[src/rtl/seq_tx_pkg.sv]
// rtl/seq_tx_pkg.sv - shared state encoding and default width for the pattern transmitter
package seq_tx_pkg;

    localparam int SEQ_TX_WIDTH = 8;

    typedef enum logic [1:0] {
        IDLE  = 2'd0,
        SHIFT = 2'd1,
        DONE  = 2'd2
    } seq_tx_state_e;

endpackage

[src/rtl/seq_tx_shiftreg.sv]
// rtl/seq_tx_shiftreg.sv - MSB-first load/shift register with captured frame copy and bit down-counter
module seq_tx_shiftreg
    import seq_tx_pkg::*;
#(
    parameter  int WIDTH = SEQ_TX_WIDTH,
    localparam int LW    = $clog2(WIDTH + 1)
) (
    input  logic             clk,
    input  logic             reset,
    input  logic             load,
    input  logic             reload,
    input  logic             shift,
    input  logic [WIDTH-1:0] pattern,
    input  logic [LW-1:0]    len,
    output logic             next_msb,
    output logic [LW-1:0]    cnt
);

    localparam logic [LW-1:0] WIDTH_L = LW'(WIDTH);

    logic [WIDTH-1:0] data_q, data_d;
    logic [WIDTH-1:0] pat_q,  pat_d;
    logic [LW-1:0]    len_q,  len_d;
    logic [LW-1:0]    cnt_q,  cnt_d;

    // Left-align the frame so bit len-1 sits at the MSB; the MSB is always the bit on the wire.
    always_comb begin
        data_d = data_q;
        pat_d  = pat_q;
        len_d  = len_q;
        cnt_d  = cnt_q;
        if (load) begin
            pat_d  = pattern;
            len_d  = len;
            data_d = pattern << (WIDTH_L - len);
            cnt_d  = len;
        end else if (reload) begin
            data_d = pat_q << (WIDTH_L - len_q);
            cnt_d  = len_q;
        end else if (shift) begin
            data_d = data_q << 1;
            cnt_d  = cnt_q - LW'(1);
        end
    end

    // Register storage; the captured copy lets a repeated frame restart after shifting.
    always_ff @(posedge clk) begin
        if (reset) begin
            data_q <= '0;
            pat_q  <= '0;
            len_q  <= '0;
            cnt_q  <= '0;
        end else begin
            data_q <= data_d;
            pat_q  <= pat_d;
            len_q  <= len_d;
            cnt_q  <= cnt_d;
        end
    end

    assign next_msb = data_d[WIDTH-1];
    assign cnt      = cnt_q;

endmodule

[src/rtl/seq_pattern_tx.sv]
// rtl/seq_pattern_tx.sv - serial pattern transmitter, IDLE/SHIFT/DONE frame control
// Optional: SEQ_TX_REPEAT_EN adds input repeat_i (repeat is a reserved word) for gapless frame restart.
module seq_pattern_tx
    import seq_tx_pkg::*;
#(
    parameter  int WIDTH = SEQ_TX_WIDTH,
    localparam int LW    = $clog2(WIDTH + 1)
) (
    input  logic             clk,
    input  logic             reset,
    input  logic             start,
    input  logic [WIDTH-1:0] pattern,
    input  logic [LW-1:0]    len,
`ifdef SEQ_TX_REPEAT_EN
    input  logic             repeat_i,
`endif
    output logic             ready,
    output logic             x,
    output logic             x_valid,
    output logic             done
);

    localparam logic [LW-1:0] WIDTH_L = LW'(WIDTH);

    seq_tx_state_e state_q, state_d;

    logic [LW-1:0] len_c;
    logic [LW-1:0] sr_cnt;
    logic          sr_next_msb;
    logic          rpt;
    logic          last_bit;
    logic          load;
    logic          restart;
    logic          shift;

    logic ready_q,   ready_d;
    logic x_q,       x_d;
    logic x_valid_q, x_valid_d;
    logic done_q,    done_d;

`ifdef SEQ_TX_REPEAT_EN
    assign rpt = repeat_i;
`else
    assign rpt = 1'b0;
`endif

    // Clamp the requested length and derive the shift-register controls from the current state.
    always_comb begin
        len_c    = (len > WIDTH_L) ? WIDTH_L : len;
        last_bit = (sr_cnt == LW'(1));
        load     = (state_q == IDLE)  && start && (len_c != '0);
        restart  = (state_q == SHIFT) && last_bit && rpt;
        shift    = (state_q == SHIFT) && !last_bit;
    end

    seq_tx_shiftreg #(
        .WIDTH (WIDTH)
    ) u_shiftreg (
        .clk      (clk),
        .reset    (reset),
        .load     (load),
        .reload   (restart),
        .shift    (shift),
        .pattern  (pattern),
        .len      (len_c),
        .next_msb (sr_next_msb),
        .cnt      (sr_cnt)
    );

    // State register; reset wins over any start sampled at the same edge.
    always_ff @(posedge clk) begin
        if (reset) begin
            state_q <= IDLE;
        end else begin
            state_q <= state_d;
        end
    end

    // Next-state logic; start outside IDLE is simply not looked at.
    always_comb begin
        state_d = state_q;
        case (state_q)
            IDLE: begin
                if (start) begin
                    state_d = (len_c != '0) ? SHIFT : DONE;
                end
            end
            SHIFT: begin
                if (last_bit && !rpt) begin
                    state_d = DONE;
                end
            end
            DONE:    state_d = IDLE;
            default: state_d = IDLE;
        endcase
    end

    // Output decode from the upcoming state so every output leaves a flop.
    always_comb begin
        ready_d   = (state_d == IDLE);
        x_valid_d = (state_d == SHIFT);
        x_d       = (state_d == SHIFT) ? sr_next_msb : 1'b0;
        done_d    = (state_d == DONE) || restart;
    end

    // Output registers.
    always_ff @(posedge clk) begin
        if (reset) begin
            ready_q   <= 1'b1;
            x_q       <= 1'b0;
            x_valid_q <= 1'b0;
            done_q    <= 1'b0;
        end else begin
            ready_q   <= ready_d;
            x_q       <= x_d;
            x_valid_q <= x_valid_d;
            done_q    <= done_d;
        end
    end

    assign ready   = ready_q;
    assign x       = x_q;
    assign x_valid = x_valid_q;
    assign done    = done_q;

endmodule

[config.mk]
export PLATFORM = ihp-sg13g2
export DESIGN_NAME = seq_pattern_tx
export DESIGN_NICKNAME = d
export VERILOG_FILES = /design/src/rtl/seq_tx_pkg.sv /design/src/rtl/seq_tx_shiftreg.sv /design/src/rtl/seq_pattern_tx.sv
export SDC_FILE = /design/constraint.sdc
export NUM_CORES = 1
export LEC_CHECK = 0
export ABC_AREA = 0
export BUFFER_PORTS_ARGS = -buffer_cell sg13g2_buf_2
export CORE_AREA = 18 18 81 84
export CTS_CLUSTER_DIAMETER = 80
export DETAILED_ROUTE_END_ITERATION = 12
export DIE_AREA = 0 0 99 102
export HOLD_SLACK_MARGIN = 0.1
export PLACE_DENSITY = 0.76
export SLEW_MARGIN = 15
export SYNTH_ARGS = -nofsm -noshare
export SYNTH_HDL_FRONTEND = slang
export SYNTH_SLANG_ARGS = --single-unit
export TNS_END_PERCENT = 1
[constraint.sdc]
create_clock -name clk -period 1.6 [get_ports clk]
set_clock_uncertainty 0.2 [all_clocks]
set_input_delay 0.32 -clock clk [delete_from_list [all_inputs] [get_ports clk]]
set_output_delay 0.32 -clock clk [all_outputs]
set_load 0.05 [all_outputs]
==> run summary <==
The register bit total from synthesis was 16; the top-area cell type share of the netlist area was 38.2%. Among all flip-flop cells after synthesis, the most frequent one is sg13g2_dfrbpq_1. Synthesis produced a netlist whose cell count is 129.

The design received a total of 0 well taps at floorplan. The critical path goes through buf_2 > buf_1 > nor2_1 > o21ai_1 > a21oi_1 > o21ai_1 > a221oi_1. The initial standard-cell utilization of the core is 51.2%. The H-tree generated during clock tree synthesis spans 2 levels. After clock tree synthesis, the clock-pin slew on the worst setup and hold paths is 50 ps.

For the worst endpoint data arrival time, the log shows 1260 ps. The final count of negative-setup-slack endpoints is 0, and the fmax is 705 MHz. The kind of end point of the critical path was a flop. The root buffer selected by CTS is sg13g2_buf_2. The horizontal extent of the die was 99 um; the via count of the first global-routing pass was 1,042. In this run the static leakage power is 0.110 uW. The area inside the core boundary was 4010 um^2; the detailed placement HPWL was 2.95 mm. Number of placement rows: 17.

STA classifies the critical path startpoint as an input port. The critical path contains buffers and inverters numbering 2 combined. The logs give 90.7% for the relative slew slack and 163 for the cell count after placement.

The run gives 4 as the total iterations of the first detailed-routing run. Cell repeated most along the worst path: sg13g2_o21ai_1. Of the available clock period, the critical path in the final layout requires 88.7%. The slew at the pin with the worst max-slew slack was 233 ps; the total number of vias was 1,032.

The final instance count without filler cells was 170; the vertical extent of the die was 102 um. In this run the deepest clock path goes through 2 buffers. The area growth from synthesis to layout is 14.3%. The final max-slew violation count was 0; the number of clock sinks was 16. The global-route Metal3 utilization was 8.84%. The cell type group with the largest total delay on the critical path was compound AO/OA/AOI/OAI gates. Of the synthesized area, sequential elements account for 38.2%. The die outline area was 10,100 um^2; the number of buffers added for setup after CTS was 0. The minimum clock period is 1420 ps, and the quantity of gates resized following cts is 0. The count of warnings emitted by yosys was 1. After detailed routing, the average wire length per cell comes to 21.9 um.

After the first detailed-routing iteration, the DRC count stood at 83. The final instance area came out at 2350 um^2. Layer with the highest usage: Metal2. Total of buffers placed on input and output ports: 18. At the worst endpoint, the required time is 1440 ps.

In this run switching power makes up 22.2% of total power. Of the total power, registers draw 64.2%. The synthesized area divided by synthesized cell count is 15.9 um^2, and the number of distinct library cells after synthesis is 37. TritonCTS built the clock tree. The repair_antennas step left the layout with diodes totalling 0.

Max-cap violations in this run came to 0. The CTS buffer count was 5; the global-route usage over all layers was 5.50%. Entering global routing, the biggest net connects 9 pins. Of the cells placed in the final design, the portion with a size suffix greater than 1 is 19.4%. For the internal power summed over all cells, the log shows 726 uW. Global routing used 0% of the available Metal4 tracks. The synthesized cell area was 2050 um^2. For the initial antenna violation count, the log shows 0. Sorting the synthesized cells by area gives the leading types as sg13g2_dfrbpq_1 (38%), sg13g2_mux4_1 (5.6%), sg13g2_a21oi_1 (5.3%). The final wirelength is 3.72 mm. The maximum vdd drop came out at 0.00229 V. Summed over all failing endpoints, the final setup total negative slack is 0 ps.

The first global-routing pass estimated 6.11 mm of wire. The number of max-fanout violations in the final report came out at 0. The total cell area at the placement stage came out at 2270 um^2. The total DRC errors in the routed layout was 0. At the end of routability-driven placement, the weighted congestion stood at 0.532.

The total grt overflow is 0, and the clock latency on the worst-skew pair is 180 ps. Setup repair after global routing left no endpoint under its margin. The tools report the count of endpoints failing hold in the final timing report as 0. The largest individual stage delay along the critical path comes from the cell sg13g2_nor2_1. The proportion of power drawn by combinational gates is 20.2%. Among all cell types in the netlist, the one instantiated most often is sg13g2_dfrbpq_1. The largest single stage delay on the critical path is 230 ps. The cell type contributing the most total cell area after synthesis was sg13g2_dfrbpq_1.

Of all nets on the critical path, the largest fanout is 8. Ranked by instance count, the synthesized netlist is headed by sg13g2_dfrbpq_1 (16), sg13g2_a21oi_1 (12), sg13g2_nand2_1 (12). For this design the ratio of total power to cell area is 398 nW/um^2.

The Metal2 layer usage reported by global route is 13.6%, and the count of antenna-violating nets left after detailed routing is 0. The number of inserted filler cells in the final layout is 242. The flow ran to the end, and the final reports show no timing, DRC or antenna violations. After the last flow step, the layout net total stands at 187. In the routed layout, each cell is associated on average with a via count of 6.07. Switching power summed over all nets: 207 uW. The tightest min-delay check is of the flop to flop type. The start-to-end type of the worst setup path was input port to flop. I/O pin count: 19. In this run, the clock network consumes 15.5% of the power.
==> sequential cells by signal, summed over array words and instances (netlist names) <==
register           count
u_shiftreg.data_q      8
u_shiftreg.cnt         4
done                   1
ready                  1
x                      1
x_valid                1
==> metrics by stage <==
step | total power (uW) | hold slack (ps) | worst slack, ps | utilization, %
final | 933 | 102 | 181 | 58.5
after CTS | 938 | 106 | 225 | 58.5
after detailed placement | 790 | 90.8 | 36.5 | 56.6
after floorplan | 746 | 74.1 | 237 | -
after global routing | 978 | 127 | 109 | 58.5
after global placement | 786 | 77.5 | 102 | 56.6
==> cells by family (layout without fill, tap and decap cells) <==
| group | after synthesis | after routing | synth area share, % |
|---|---|---|---|
| AND/OR/NAND/NOR | 58 | 58 | 27.4 |
| AO/OA/AOI/OAI | 36 | 36 | 18.1 |
| flip-flops | 16 | 16 | 38.2 |
| buffers and inverters | 10 | 36 | 6.19 |
| multiplexers | 6 | 6 | 8.31 |
| XOR/XNOR | 2 | 2 | 1.41 |
| other | 1 | 16 | 0.354 |
==> worst paths after layout <==
check                    start                   end  slack, ps  cells past startpoint
max                     len[0]  u_shiftreg.data_q[6]        180                      7
min          u_shiftreg.cnt[3]     u_shiftreg.cnt[3]        100                      2
max reg2reg            x_valid  u_shiftreg.data_q[6]        310                      4
min reg2reg  u_shiftreg.cnt[3]     u_shiftreg.cnt[3]        100                      2
==> cells in the final DEF, fill, tap and decap left out, drive strengths merged, types with 2 or more instances in the layout <==
cell type | synthesis | layout
nor3 | 6 | 6
mux4 | 3 | 3
a21o | 3 | 3
and2 | 3 | 3
nor2 | 10 | 10
a221oi | 3 | 3
dfrbpq | 16 | 16
nand2b | 4 | 4
nor4 | 3 | 3
tiehi | 1 | 16
a21oi | 13 | 13
nor2b | 5 | 5
nand3 | 7 | 7
inv | 5 | 5
mux2 | 3 | 3
nand3b | 3 | 3
nand2 | 13 | 13
dlygate4sd3 | 0 | 2
buf | 5 | 29
o21ai | 10 | 10
a22oi | 7 | 7
==> worst min-delay path, stage by stage, from the launching register on <==
cell             delay [ps]
sg13g2_dfrbpq_1         190
sg13g2_a21oi_1           50
sg13g2_nor3_1            30
==> what timing repair did <==
| action | 4_1_cts | 5_1_grt |
|---|---|---|
| setup endpoints to repair | 0 | 0 |
| endpoints found under the hold margin | 4 | 0 |
| hold buffers | 2 | 0 |
==> power groups by stage <==
| stage | Clock [uW] | Combinational (uW) | Sequential [uW] |
|---|---|---|---|
| floorplan | 0 | 133 | 613 |
| global placement | 0 | 180 | 605 |
| detailed placement | 0 | 184 | 607 |
| CTS | 151 | 187 | 599 |
| global route | 168 | 208 | 601 |
| finish | 145 | 189 | 599 |
==> area by class of cell <==
cell class              count  area [um^2]  area share (%)
tie cells                  16          116            4.95
repair buffers             26          240            10.2
inverters                   5         27.2            1.16
multi-input cells         102         1130            48.3
flip-flops and latches     16          784            33.4
clock buffers               5         45.4            1.93
==> per-layer routing <==
metal	part of all wire [%]	vias to the layer above	wire, um
Metal2	51	461	1910
Metal4	2.2	0	83
Metal1	-	551	-
Metal5	0	-	0
Metal3	46	20	1730
Power figures use the tool's default switching activity.
